==> src/rtl/kernel_pkg.sv <==
// Shared constants for the kernel bank: default widths, preset 5x5 kernels and load FSM states.
package kernel_pkg;

  localparam int unsigned KSIZE_DEF = 5;
  localparam int unsigned KW_DEF    = 4;
  localparam int unsigned DIVW_DEF  = 4;

  typedef enum logic [1:0] {
    StIdle   = 2'd0,
    StLoad   = 2'd1,
    StCommit = 2'd2
  } load_state_e;

  // 5x5 presets at 4-bit coefficients, tap 0 (top-left) in the MSBs, one row per group.
  localparam logic [99:0] KERN_PASS    = 100'h00000_00000_00100_00000_00000;
  localparam logic [99:0] KERN_SOBEL   = 100'h00000_0F010_0E020_0F010_00000;
  localparam logic [99:0] KERN_BLUR    = 100'h01110_12221_12421_12221_01110;
  localparam logic [99:0] KERN_SHARPEN = 100'h00000_00F00_0F5F0_00F00_00000;

  localparam int unsigned DIV_PASS    = 0;
  localparam int unsigned DIV_SOBEL   = 0;
  localparam int unsigned DIV_BLUR    = 5;
  localparam int unsigned DIV_SHARPEN = 0;

  function automatic int preset_coef(input int unsigned id, input int unsigned tap);
    logic [99:0] k;
    logic [3:0]  n;
    case (id)
      0:       k = KERN_PASS;
      1:       k = KERN_SOBEL;
      2:       k = KERN_BLUR;
      default: k = KERN_SHARPEN;
    endcase
    n = k[(24 - tap) * 4 +: 4];
    return int'($signed(n));
  endfunction

  function automatic int unsigned preset_div(input int unsigned id);
    case (id)
      0:       return DIV_PASS;
      1:       return DIV_SOBEL;
      2:       return DIV_BLUR;
      default: return DIV_SHARPEN;
    endcase
  endfunction

endpackage

==> src/rtl/kernel_load_ctrl.sv <==
// Slot-load sequencer: accepts a load request, collects TAPS coefficient beats into a staging
// register and presents them for a single-cycle commit.
module kernel_load_ctrl
  import kernel_pkg::*;
#(
  parameter int unsigned NUM_SLOTS = 4,
  parameter int unsigned KSIZE     = KSIZE_DEF,
  parameter int unsigned KW        = KW_DEF,
  parameter int unsigned DIVW      = DIVW_DEF,
  parameter int unsigned SW        = 3
) (
  input  logic                        clk,
  input  logic                        rst_n,
  input  logic                        ld_start,
  input  logic [SW-1:0]               ld_slot,
  input  logic [DIVW-1:0]             ld_div,
  input  logic                        wr_valid,
  input  logic [KW-1:0]               wr_coef,
  output logic                        wr_ready,
  output logic                        busy,
  output logic                        done,
  output logic                        err,
  output logic                        cm_en,
  output logic [SW-1:0]               cm_slot,
  output logic [DIVW-1:0]             cm_div,
  output logic [KSIZE*KSIZE*KW-1:0]   cm_kernel
);

  localparam int unsigned TAPS = KSIZE * KSIZE;
  localparam int unsigned CW   = $clog2(TAPS);
  localparam logic [SW-1:0] SLOT_LIM = SW'(NUM_SLOTS);

  load_state_e             r_state, w_state_d;
  logic [CW-1:0]           r_cnt;
  logic [SW-1:0]           r_slot;
  logic [DIVW-1:0]         r_div;
  logic [TAPS*KW-1:0]      r_stage;
  logic                    r_err;
  logic                    w_beat;
  logic                    w_accept;

  assign w_beat   = wr_valid && (r_state == StLoad);
  assign w_accept = (r_state == StIdle) && ld_start && (ld_slot < SLOT_LIM);

  always_comb begin
    w_state_d = r_state;
    case (r_state)
      StIdle:   if (w_accept) w_state_d = StLoad;
      StLoad:   if (w_beat && (r_cnt == CW'(TAPS - 1))) w_state_d = StCommit;
      StCommit: w_state_d = StIdle;
      default:  w_state_d = StIdle;
    endcase
  end

  always_ff @(posedge clk) begin
    if (!rst_n) begin
      r_state <= StIdle;
      r_cnt   <= '0;
      r_slot  <= '0;
      r_div   <= '0;
      r_stage <= '0;
      r_err   <= 1'b0;
    end else begin
      r_state <= w_state_d;
      r_err   <= (r_state == StIdle) && ld_start && !(ld_slot < SLOT_LIM);
      if (w_accept) begin
        r_cnt  <= '0;
        r_slot <= ld_slot;
        r_div  <= ld_div;
      end
      if (w_beat) begin
        r_cnt <= r_cnt + 1'b1;
        for (int unsigned t = 0; t < TAPS; t++) begin
          if (r_cnt == CW'(t)) r_stage[(TAPS-1-t)*KW +: KW] <= wr_coef;
        end
      end
    end
  end

  assign wr_ready  = (r_state == StLoad);
  assign busy      = (r_state != StIdle);
  assign done      = (r_state == StCommit);
  assign err       = r_err;
  assign cm_en     = (r_state == StCommit);
  assign cm_slot   = r_slot;
  assign cm_div    = r_div;
  assign cm_kernel = r_stage;

endmodule

==> src/rtl/kernel_bank.sv <==
// Bank of NUM_SLOTS convolution kernels with frame-synchronous active-kernel selection.
// Define KERNEL_READBACK_EN to add the registered rd_slot/rd_tap -> rd_coef readback port.
module kernel_bank
  import kernel_pkg::*;
#(
  parameter int unsigned NUM_SLOTS = 4,
  parameter int unsigned KSIZE     = KSIZE_DEF,
  parameter int unsigned KW        = KW_DEF,
  parameter int unsigned DIVW      = DIVW_DEF
) (
  input  logic                              clk,
`ifdef KERNEL_READBACK_EN
  input  logic [$clog2(NUM_SLOTS+1)-1:0]    rd_slot,
  input  logic [$clog2(KSIZE*KSIZE)-1:0]    rd_tap,
  output logic [KW-1:0]                     rd_coef,
`endif
  input  logic                              rst_n,
  input  logic                              frame_start,
  // Slot indices carry one spare bit so out-of-range requests are expressible and rejected.
  input  logic [$clog2(NUM_SLOTS+1)-1:0]    sel,
  input  logic                              ld_start,
  input  logic [$clog2(NUM_SLOTS+1)-1:0]    ld_slot,
  input  logic [DIVW-1:0]                   ld_div,
  input  logic                              wr_valid,
  output logic                              wr_ready,
  input  logic [KW-1:0]                     wr_coef,
  output logic [KSIZE*KSIZE*KW-1:0]         kernel,
  output logic [DIVW-1:0]                   div,
  output logic                              busy,
  output logic                              done,
  output logic                              err
);

  localparam int unsigned TAPS   = KSIZE * KSIZE;
  localparam int unsigned KB     = TAPS * KW;
  localparam int unsigned SW     = $clog2(NUM_SLOTS + 1);
  localparam int unsigned CENTRE = TAPS / 2;

  logic [KB-1:0]   r_slot [NUM_SLOTS];
  logic [DIVW-1:0] r_sdiv [NUM_SLOTS];
  logic [KB-1:0]   r_kernel;
  logic [DIVW-1:0] r_div;

  logic            w_cm_en;
  logic [SW-1:0]   w_cm_slot;
  logic [DIVW-1:0] w_cm_div;
  logic [KB-1:0]   w_cm_kernel;

  function automatic logic [KB-1:0] rst_kernel(input int unsigned s);
    logic [KB-1:0] k;
    k = '0;
    for (int unsigned t = 0; t < TAPS; t++) begin
      if (KSIZE == 5) k[(TAPS-1-t)*KW +: KW] = KW'(preset_coef((s < 4) ? s : 0, t));
      else if (t == CENTRE) k[(TAPS-1-t)*KW +: KW] = KW'(1);
    end
    return k;
  endfunction

  function automatic logic [DIVW-1:0] rst_div(input int unsigned s);
    return (KSIZE == 5) ? DIVW'(preset_div((s < 4) ? s : 0)) : '0;
  endfunction

  kernel_load_ctrl #(
    .NUM_SLOTS (NUM_SLOTS),
    .KSIZE     (KSIZE),
    .KW        (KW),
    .DIVW      (DIVW),
    .SW        (SW)
  ) u_load_ctrl (
    .clk       (clk),
    .rst_n     (rst_n),
    .ld_start  (ld_start),
    .ld_slot   (ld_slot),
    .ld_div    (ld_div),
    .wr_valid  (wr_valid),
    .wr_coef   (wr_coef),
    .wr_ready  (wr_ready),
    .busy      (busy),
    .done      (done),
    .err       (err),
    .cm_en     (w_cm_en),
    .cm_slot   (w_cm_slot),
    .cm_div    (w_cm_div),
    .cm_kernel (w_cm_kernel)
  );

  always_ff @(posedge clk) begin
    if (!rst_n) begin
      for (int unsigned s = 0; s < NUM_SLOTS; s++) begin
        r_slot[s] <= rst_kernel(s);
        r_sdiv[s] <= rst_div(s);
      end
    end else begin
      for (int unsigned s = 0; s < NUM_SLOTS; s++) begin
        if (w_cm_en && (w_cm_slot == SW'(s))) begin
          r_slot[s] <= w_cm_kernel;
          r_sdiv[s] <= w_cm_div;
        end
      end
    end
  end

  // Slot contents are read before the same-edge commit, so a coincident frame keeps the old kernel.
  always_ff @(posedge clk) begin
    if (!rst_n) begin
      r_kernel <= rst_kernel(0);
      r_div    <= '0;
    end else if (frame_start) begin
      for (int unsigned s = 0; s < NUM_SLOTS; s++) begin
        if (sel == SW'(s)) begin
          r_kernel <= r_slot[s];
          r_div    <= r_sdiv[s];
        end
      end
    end
  end

  assign kernel = r_kernel;
  assign div    = r_div;

`ifdef KERNEL_READBACK_EN
  logic [KW-1:0] r_rd_coef;

  always_ff @(posedge clk) begin
    if (!rst_n) begin
      r_rd_coef <= '0;
    end else begin
      r_rd_coef <= '0;
      for (int unsigned s = 0; s < NUM_SLOTS; s++) begin
        for (int unsigned t = 0; t < TAPS; t++) begin
          if ((rd_slot == SW'(s)) && (rd_tap == $clog2(TAPS)'(t))) begin
            r_rd_coef <= r_slot[s][(TAPS-1-t)*KW +: KW];
          end
        end
      end
    end
  end

  assign rd_coef = r_rd_coef;
`endif

endmodule

==> config.mk <==
export PLATFORM = asap7
export DESIGN_NAME = kernel_bank
export DESIGN_NICKNAME = d
export VERILOG_FILES = /design/src/rtl/kernel_pkg.sv /design/src/rtl/kernel_load_ctrl.sv /design/src/rtl/kernel_bank.sv
export SDC_FILE = /design/constraint.sdc
export NUM_CORES = 1
export LEC_CHECK = 0
export BUFFER_PORTS_ARGS = -buffer_cell BUFx3_ASAP7_75t_R
export CORE_MARGIN = 1.2
export CORE_UTILIZATION = 60
export CORNER = BC
export DETAILED_ROUTE_END_ITERATION = 10
export PLACE_DENSITY = 0.8
export SYNTH_ARGS = -nofsm -noshare
export SYNTH_HDL_FRONTEND = slang
export SYNTH_SLANG_ARGS = --single-unit
==> constraint.sdc <==
# times in ps, capacitances in fF
create_clock -name clk -period 410 [get_ports clk]
set_input_delay 20.5 -clock clk [delete_from_list [all_inputs] [get_ports clk]]
set_output_delay 20.5 -clock clk [all_outputs]
set_load 5 [all_outputs]
; Word level (Yosys, flattened, before mapping)
; Memories as Yosys holds them, arrays and structs flattened.
; Index checks and enable logic that the tools add are counted.
[op_classes]
add_sub_neg = 1
mul = 0
div_mod_pow = 0
order_cmp = 1
eq_ne = 34
n_shift = 0
muxes = 34
bitwise_logic = 8
reduce_logical = 44
[ops]
columns = cell, count
row1 = 100-bit 2-to-1 mux, 8
row2 = 2-bit AND reduction, 27
row3 = 5-bit == test (second input constant), 9
row4 = 5-bit by 4-bit == test with 1-bit output (second input constant), 8
row5 = 4-bit 2-to-1 mux, 8
row6 = 5-bit by 3-bit == test with 1-bit output (second input constant), 4
row7 = 1-bit 2-to-1 mux, 13
row8 = 3-bit by 2-bit == test with 1-bit output (second input constant), 4
row9 = 5-bit by 2-bit == test with 1-bit output (second input constant), 2
row10 = 5-bit 2-to-1 mux, 2
row11 = 1-bit logical AND, 9
row12 = 1-bit bitwise OR, 8
row13 = 3-bit by 1-bit == test with 1-bit output (second input constant), 2
row14 = 3-bit zero test, 2
row15 = 5-bit by 1-bit adder with 5-bit output (second input constant), 1
row16 = 5-bit by 1-bit == test with 1-bit output (second input constant), 1
row17 = 5-bit zero test, 1
row18 = 2-bit 2-to-1 mux, 2
row19 = 2-bit by 1-bit inequality test with 1-bit output (second input constant), 2
row20 = 2-bit case mux with 2 select lines, 1
row21 = 2-bit nonzero test, 2
row22 = 4-bit nonzero test, 1
row23 = 3-bit < comparator (second input constant), 1
row24 = 2-bit by 1-bit == test with 1-bit output (second input constant), 1
row25 = 3 further kinds, 3
[word_totals]
ff_bits = 219
latch_bits = 0
mem_bits_rw = 416
rom_bits = 0
input_bits = 19
elab_cells = 156
n_memories = 2
[memory_table]
columns = name, depth, word_bits, read_ports, rd_clocked_by_memory_dff, write_ports, line
row1 = r_slot, 4, 100, 4, 0, 4, kernel_bank.sv:39  ; logic [KB-1:0] r_slot [NUM_SLOTS];
row2 = r_sdiv, 4, 4, 4, 0, 4, kernel_bank.sv:40  ; logic [DIVW-1:0] r_sdiv [NUM_SLOTS];

; Depth between registers and ports, before layout
; Gate-level depths: netlist of the first run.
[depth]
depth_word = 6
depth_mapped = 6

; Cells and area by module
; From an unflattened synthesis of the first run, not the netlist that was laid out.
[hier_totals]
cells_unflattened = 2968
area_unflattened_um2 = 382.783
[by_module_without_submodules]
columns = module, instances, cells_per_inst, area_per_inst_um2, seq_area_each_um2
row1 = kernel_bank, 1, 2397, 310.496, 151.632
row2 = kernel_load_ctrl, 1, 571, 72.288, 33.534

; Worst setup path before layout of the first run
; OpenSTA, ideal clock, no wires.
[synth_path]
path_kind = reg-to-reg
start = register u_load_ctrl.r_state[0]
end = register u_load_ctrl.r_stage[10] (netlist: u_load_ctrl.cm_kernel[10])
arrival_ps = 180.1
slack_ps = 219.8
stages_incl_launch_ff = 6
path_buffers = 2
period_less_slack_ps = 190.2
cell_sequence = DFFHQNx1 BUFx3 OR4x1 BUFx6f OR4x1 OA211x2
[synth_between]
elab_chain_cells = 3
[synth_lines]
columns = item, line
row1 = "start, declared", kernel_load_ctrl.sv:33  ; load_state_e r_state, w_state_d;
row2 = "start signal, assigned", kernel_load_ctrl.sv:57  ; r_state <= StIdle;
row3 = "start signal, assigned", kernel_load_ctrl.sv:64  ; r_state <= w_state_d;
row4 = 2-bit by 1-bit == test with 1-bit output, kernel_load_ctrl.sv:42  ; assign w_beat = wr_valid && (r_state == StLoad);
row5 = 1-bit logical AND, kernel_load_ctrl.sv:42
row6 = 2-bit AND reduction (no line), --
row7 = "end signal, assigned by index", kernel_load_ctrl.sv:74  ; if (r_cnt == CW'(t)) r_stage[(TAPS-1-t)*KW +: KW] <= wr_coef;
row8 = "end, declared", kernel_load_ctrl.sv:37  ; logic [TAPS*KW-1:0] r_stage;
; Every way passes these cells.
; A chain may end at the register's enable or synchronous reset.

==> results of run 1 <==
## cell families (layout without fill, tap and decap cells)
group | count (synthesis) | in the layout | synth area share, %
AOI/OAI and AO/OA | 852 | 852 | 27.9
DFF | 635 | 635 | 48.5
and+or+nand+nor | 594 | 594 | 14.1
buffers and inverters | 569 | 488 | 9.54
## routing by layer
| layer | up-vias | wire length [µm] | share of wire, % |
|---|---|---|---|
| M7 | - | 0 | 0 |
| M6 | 0 | 0 | 0 |
| M5 | 0 | 144 | 1.8 |
| M4 | 186 | 1070 | 13 |
| M3 | 2017 | 4070 | 50 |
| M2 | 13900 | 2830 | 35 |
| M1 | 9170 | - | - |
## how the worst min path moves through the flow
stage | depth (start not counted) | slack (ps) | to | start
floorplan | 1 | 21 | u_load_ctrl.err | ld_slot[2]
CTS | 6 | 0.5 | u_load_ctrl.err | ld_start
global route | 3 | 2 | u_load_ctrl.cm_kernel[86] | wr_coef[2]
finish | 5 | 3 | u_load_ctrl.cm_slot[0] | ld_slot[0]
global placement | 1 | 35 | kernel[74] | kernel[74]
detailed placement | 1 | 35 | kernel[98] | kernel[98]
## power by group
part	internal, mW	switching [mW]	total (mW)	leakage, nW
sequential	2.35	0.0190	2.37	102
combinational	0.0809	0.155	0.236	118
clock	0.891	0.820	1.71	13.3
total	3.32	0.993	4.31	233
## through the flow
stage	hold slack [ps]	instance area [µm²]	power (mW)
after global routing	1.82	396	4.38
after detailed placement	35.4	378	2.68
final	2.92	396	4.31
after floorplan	20.6	382	2.63
after CTS	0.522	395	4.31
after global placement	35.2	378	2.67
## critical path: stages (launching register included)
cell and delay [ps]:
DFFHQNx1 73, NAND2x1 18, OR5x2 84, BUFx3 45, AND3x1 22, AOI21x1 10
## flip-flops by register name (all words and copies together) (netlist names)
name and count:
r_slot 400, kernel 100, u_load_ctrl.cm_kernel 100, r_sdiv 16, u_load_ctrl.r_cnt 5, div 4, u_load_ctrl.cm_div 4, u_load_ctrl.cm_slot 3
u_load_ctrl.r_state 2, u_load_ctrl.err 1
## cell type report
| class | count | area (µm²) |
|---|---|---|
| multi-input cells | 1446 | 161 |
| fillers | 2897 | 229 |
| clock inverters | 10 | 1.11 |
| well taps | 231 | 6.74 |
| flip-flops and latches | 635 | 185 |
| clock buffers | 45 | 12.6 |
| repair buffers | 222 | 20.1 |
| inverters | 211 | 9.29 |
## cell usage after synthesis (all sizes together)
cell type and n:
DFFHQN 635, OR3 436, OAI21 360, BUF 358, INV 211, OA211 106
AO221 104, AO22 103, OAI22 103, AND3 63, AOI21 56, NAND2 27
NOR2 18, OR4 16, OR5 11, AO21 10, AND4 6, AND2 5
AND5 5, OA21 5, OR2 4, NOR3 3, AO32 2, AO33 1
AOI221 1, AOI22 1
## timing repair
action,in CTS,in global routing
resized for setup,0,0
hold buffers,50,2
endpoints found under the hold margin,87,3
==> qor.yml, run 1 <==
coreArea_um2: 625
portBuffers: 126
place_congestion: 0.558
p_leak_nw: 233
tritoncts: "done"
die_h_um: 27.6
worstSetupPathType: "reg -> reg"
synth_top_area_share_pct: 48.5
use_m3_pct: 26.1
vias: 25200
drive_gt1_share_pct: 16.2
final_cell_mix: "635 x DFFHQNx1, 435 x OR3x1, 360 x OAI21x1"
rr_endpoint: "r_slot[1][33]"
slew_viol_final: 94
pwr_density_cell_nw_per_um2: 10900
cts_buffers: 30
synthCells: 2650
post-cts-setup-buffers: 0
fmax_mhz: 3480
grt-ovfl-total: 0
die_area_um2: 764
first_iter_violations: 787
setup_slack_ps: 122
min_path_type: "in -> reg"
vias_per_cell: 9.01
first_pass_iters: 5
relSlewSlack_pct: -19.7
cts_buffer_depth: 3
wl_per_cell_um: 2.90
outcome: "finished with violations"
cts_max_level: 1
initial_core_util_pct: 61.1
worstPathMaxFanout: 26
min_period_over_period_pct: 70.2
grt_util_m4_pct: 2.13
syn_area_um2: 382
r2r_slack_ps: 122
final_core_util_pct: 63.3
final.min_clock_period_ps: 288
timing.rr.start: "u_load_ctrl.r_state[0]"
peakVddDrop_mv: 4.73
tns_ps: 0
rsz0062_at_grt: "false"
drv_cap: 0
syn_area_per_cell_um2: 0.144
yosysTopAreaCell: "DFFHQNx1"
cp.arrival_ps: 348
instances_no_fill: 2800
synth_area_leaders: "DFFHQNx1 48%, OAI21x1 11%, OR3x1 10%"
mostFrequentLayoutCell: "DFFHQNx1"
ioPinCount: 127
dp_hpwl_um: 4660
syn_nets: 2669
wl_um: 8120
pre_cts_ws_ps: 140
die_w_um: 27.6
busiest_layer: "M2"
grt_max_degree: 139
nets: 2565
dp_cells: 2693
clk_latency_ps: 79
hold_violations: 0
drcViolationCount: 0
crit_path_end_kind: "flip-flop"
grt_pass1_vias: 22700
endpoint: "r_slot[1][33]"
synth-seq-area-share_pct: 48.5
finClkSkew_ps: 9.98
ys_seq_elements: 635
cp-start-kind: "flip-flop"
placementRows: 92
worst_pin_slew_ps: 383
violations: "slew limit"
grt.total_usage_pct: 12.3
required_ps: 470
cts_root_buf: "BUFx8"
use_m2_pct: 29.9
clk_pin_slew_worst_paths_ps: 16
rr_worst_depth: 5
clock_sinks: 635
setup_viol: 0
syn2layout_area_growth_pct: 3.53
n_antenna_cell: 0
grt_pass1_wl_um: 12500
ant_nets: 0
synth.yosys.warnings: 1
synth_cell_types: 33
worstSetupStartpoint: "u_load_ctrl.r_state[0]"
Note: power is estimated with default switching activity, not from simulation.
==> run 2, diff against run 1 <==
--- a/config.mk
+++ b/config.mk
@@ -7,10 +7,10 @@
 export LEC_CHECK = 0
 export BUFFER_PORTS_ARGS = -buffer_cell BUFx3_ASAP7_75t_R
 export CORE_MARGIN = 1.2
-export CORE_UTILIZATION = 60
+export CORE_UTILIZATION = 55
 export CORNER = BC
 export DETAILED_ROUTE_END_ITERATION = 10
-export PLACE_DENSITY = 0.8
+export PLACE_DENSITY = 0.77
 export SYNTH_ARGS = -nofsm -noshare
 export SYNTH_HDL_FRONTEND = slang
 export SYNTH_SLANG_ARGS = --single-unit
==> constraint.sdc (replaced) <==
# times in ps, capacitances in fF
create_clock -name clk -period 250 [get_ports clk]
set_input_delay 12.5 -clock clk [delete_from_list [all_inputs] [get_ports clk]]
set_output_delay 12.5 -clock clk [all_outputs]
set_load 5 [all_outputs]
==> run 2 against run 1 <==
Effect of this change:
- the run now ends clean
- setup slack got worse by 120 ps
- core utilization shrank 5.1 points
- combinational power is 69% higher
- largest cell class unchanged
==> qor.yml, run 2 (synthesis gave the netlist of run 1 again) <==
rsz0062_at_grt: "false"  # unchanged
top_register: "r_slot"  # unchanged
whs_ps: 3.67  # was 2.92 ps
final_area_um2: 401  # was 396 µm²
wl_per_cell_um: 2.92  # was 2.90 µm
final_core_util_pct: 58.2  # was 63.3%
max_stage_delay_ps: 57  # was 84 ps
cp.arrival_ps: 309  # was 348 ps
place_congestion: 0.557  # was 0.558
grt.total_usage_pct: 11.8  # was 12.3%
final.min_clock_period_ps: 248
grt_pass1_vias: 23400  # was 22700
die_w_um: 28.8  # was 27.6 µm
vias_per_cell: 8.84  # was 9.01
final_cell_mix: "635 x DFFHQNx1, 435 x OR3x1, 360 x OAI21x1"  # unchanged
cts_buffers: 30  # unchanged
dp_cells: 2737  # was 2693
pwr_density_cell_nw_per_um2: 17700  # was 10900 nW/µm²
first_pass_iters: 5  # unchanged
cpMaxStageDelayCell: "OR3x1"  # was OR5x2
cp-start-kind: "input pin"  # was flip-flop
die_area_um2: 827  # was 764 µm²
worstSetupPathType: "in -> reg"  # was reg -> reg
clk_latency_ps: 81  # was 79 ps
finClkSkew_ps: 9.98  # about the same
cts_buffer_depth: 3  # unchanged
tritoncts: "done"  # unchanged
p_leak_nw: 240  # was 233 nW
crit_path_end_kind: "flip-flop"  # unchanged
syn2layout_area_growth_pct: 4.97  # was 3.53%
largest_reg_flops: 400  # unchanged
die_h_um: 28.8  # was 27.6 µm
path_cells: "BUFx2 -> BUFx2 -> BUFx3 -> INVx3 -> BUFx24 -> BUFx16f -> OR3x1 -> OAI21x1"  # was NAND2x1 -> OR5x2 -> BUFx3 -> AND3x1 -> AOI21x1
setup_slack_ps: 2.47  # was 122 ps
path_delay_family: "buffers and inverters"  # was simple AND/OR/NAND/NOR gates
grt-ovfl-total: 0  # unchanged
vias: 25300  # was 25200
relSlewSlack_pct: 6.28  # was -19.7%
outcome: "complete, no violations"  # was finished with violations
placementRows: 97  # was 92
placed_cell_area_um2: 382  # was 378 µm²
use_m3_pct: 25.3  # was 26.1%
grt_util_m4_pct: 1.81  # was 2.13%
nets: 2614  # was 2565
peakVddDrop_mv: 9.75  # was 4.73 mV
drcViolationCount: 0  # unchanged
pre_cts_ws_ps: 35.1  # was 140 ps
mostFrequentLayoutCell: "DFFHQNx1"  # unchanged
first_iter_violations: 973  # was 787
post_cts_resized: 0  # unchanged
hold_violations: 0  # unchanged
min_period_over_period_pct: 99.0
initial_core_util_pct: 55.5  # was 61.1%
path_buf_inv: 6  # was 1
instances_no_fill: 2862  # was 2800
seqCellArea_um2: 185  # unchanged
clk_pin_slew_worst_paths_ps: 15  # was 16 ps
fmax_mhz: 4040
n_antenna_cell: 0  # unchanged
use_m2_pct: 28.2  # was 29.9%
portBuffers: 126  # unchanged
clock_sinks: 635  # unchanged
setup_viol: 0  # unchanged
finalPower_mw: 7.11  # was 4.31 mW
slew_viol_final: 0  # was 94
dp_hpwl_um: 4990  # was 4660 µm
min_path_type: "in -> reg"  # unchanged
cp_common_cell: "BUFx2"
cts_max_level: 1  # unchanged
n_fill_cell: 3183  # was 2897
worst_pin_slew_ps: 300  # was 383 ps
drive_gt1_share_pct: 17.8  # was 16.2%
multiInputGateArea_um2: 161  # unchanged
ioPinCount: 127  # unchanged
ant_nets: 0  # unchanged
worstPathMaxFanout: 113  # was 26
required_ps: 311  # was 470 ps
busiest_layer: "M2"  # unchanged
coreArea_um2: 689  # was 625 µm²
wl_um: 8370  # was 8120 µm
grt_max_degree: 193  # was 139
drv_cap: 0  # unchanged
grt_pass1_wl_um: 12900  # was 12500 µm
tns_ps: 0  # unchanged
cts_root_buf: "BUFx8"  # unchanged
## run 2: timing repair
| item | CTS | global route |
|---|---|---|
| hold buffers | 68 | 0 |
| hold endpoints to repair | 150 | 0 |
| setup buffers | 0 | 0 |
## run 2: power breakdown
| part | switching [mW] | internal, mW |
|---|---|---|
| sequential | 0.0294 | 3.85 |
| clock | 1.35 | 1.48 |
| combinational | 0.259 | 0.141 |
## run 2: final cells by class
type,instances,share of cell area [%]
clock buffers,46,3.19
inverters,211,2.32
multi-input cells,1446,40.0
well taps,243,1.77
clock inverters,10,0.225
repair buffers,271,6.30
flip-flops and latches,635,46.2
## run 2: worst reg2reg max path, stage by stage, from the launching register on
cell and delay [ps]:
DFFHQNx1 58, BUFx3 27, OR5x2 52, BUFx6f 29, BUFx6f 23, OAI21x1 18
## run 2: final timing paths
kind / startpoint / cells after the start / slack, ps / to
worst min register to register: kernel[23] / 1 / 36 / kernel[23]
worst min-delay path: ld_div[3] / 6 / 4 / u_load_ctrl.cm_div[3]
worst max register to register: u_load_ctrl.r_state[1] / 5 / 24 / r_slot[1][81]
worst max-delay path: rst_n / 8 / 2 / r_slot[2][34]
## run 2: metal layers
metal  vias to the layer above  wire length (µm)
M2                       14100              2980
M7                           -                 0
M1                        9269                 -
M4                         198               963
M6                           2                 0
M3                        1777              4220
M5                           2               199
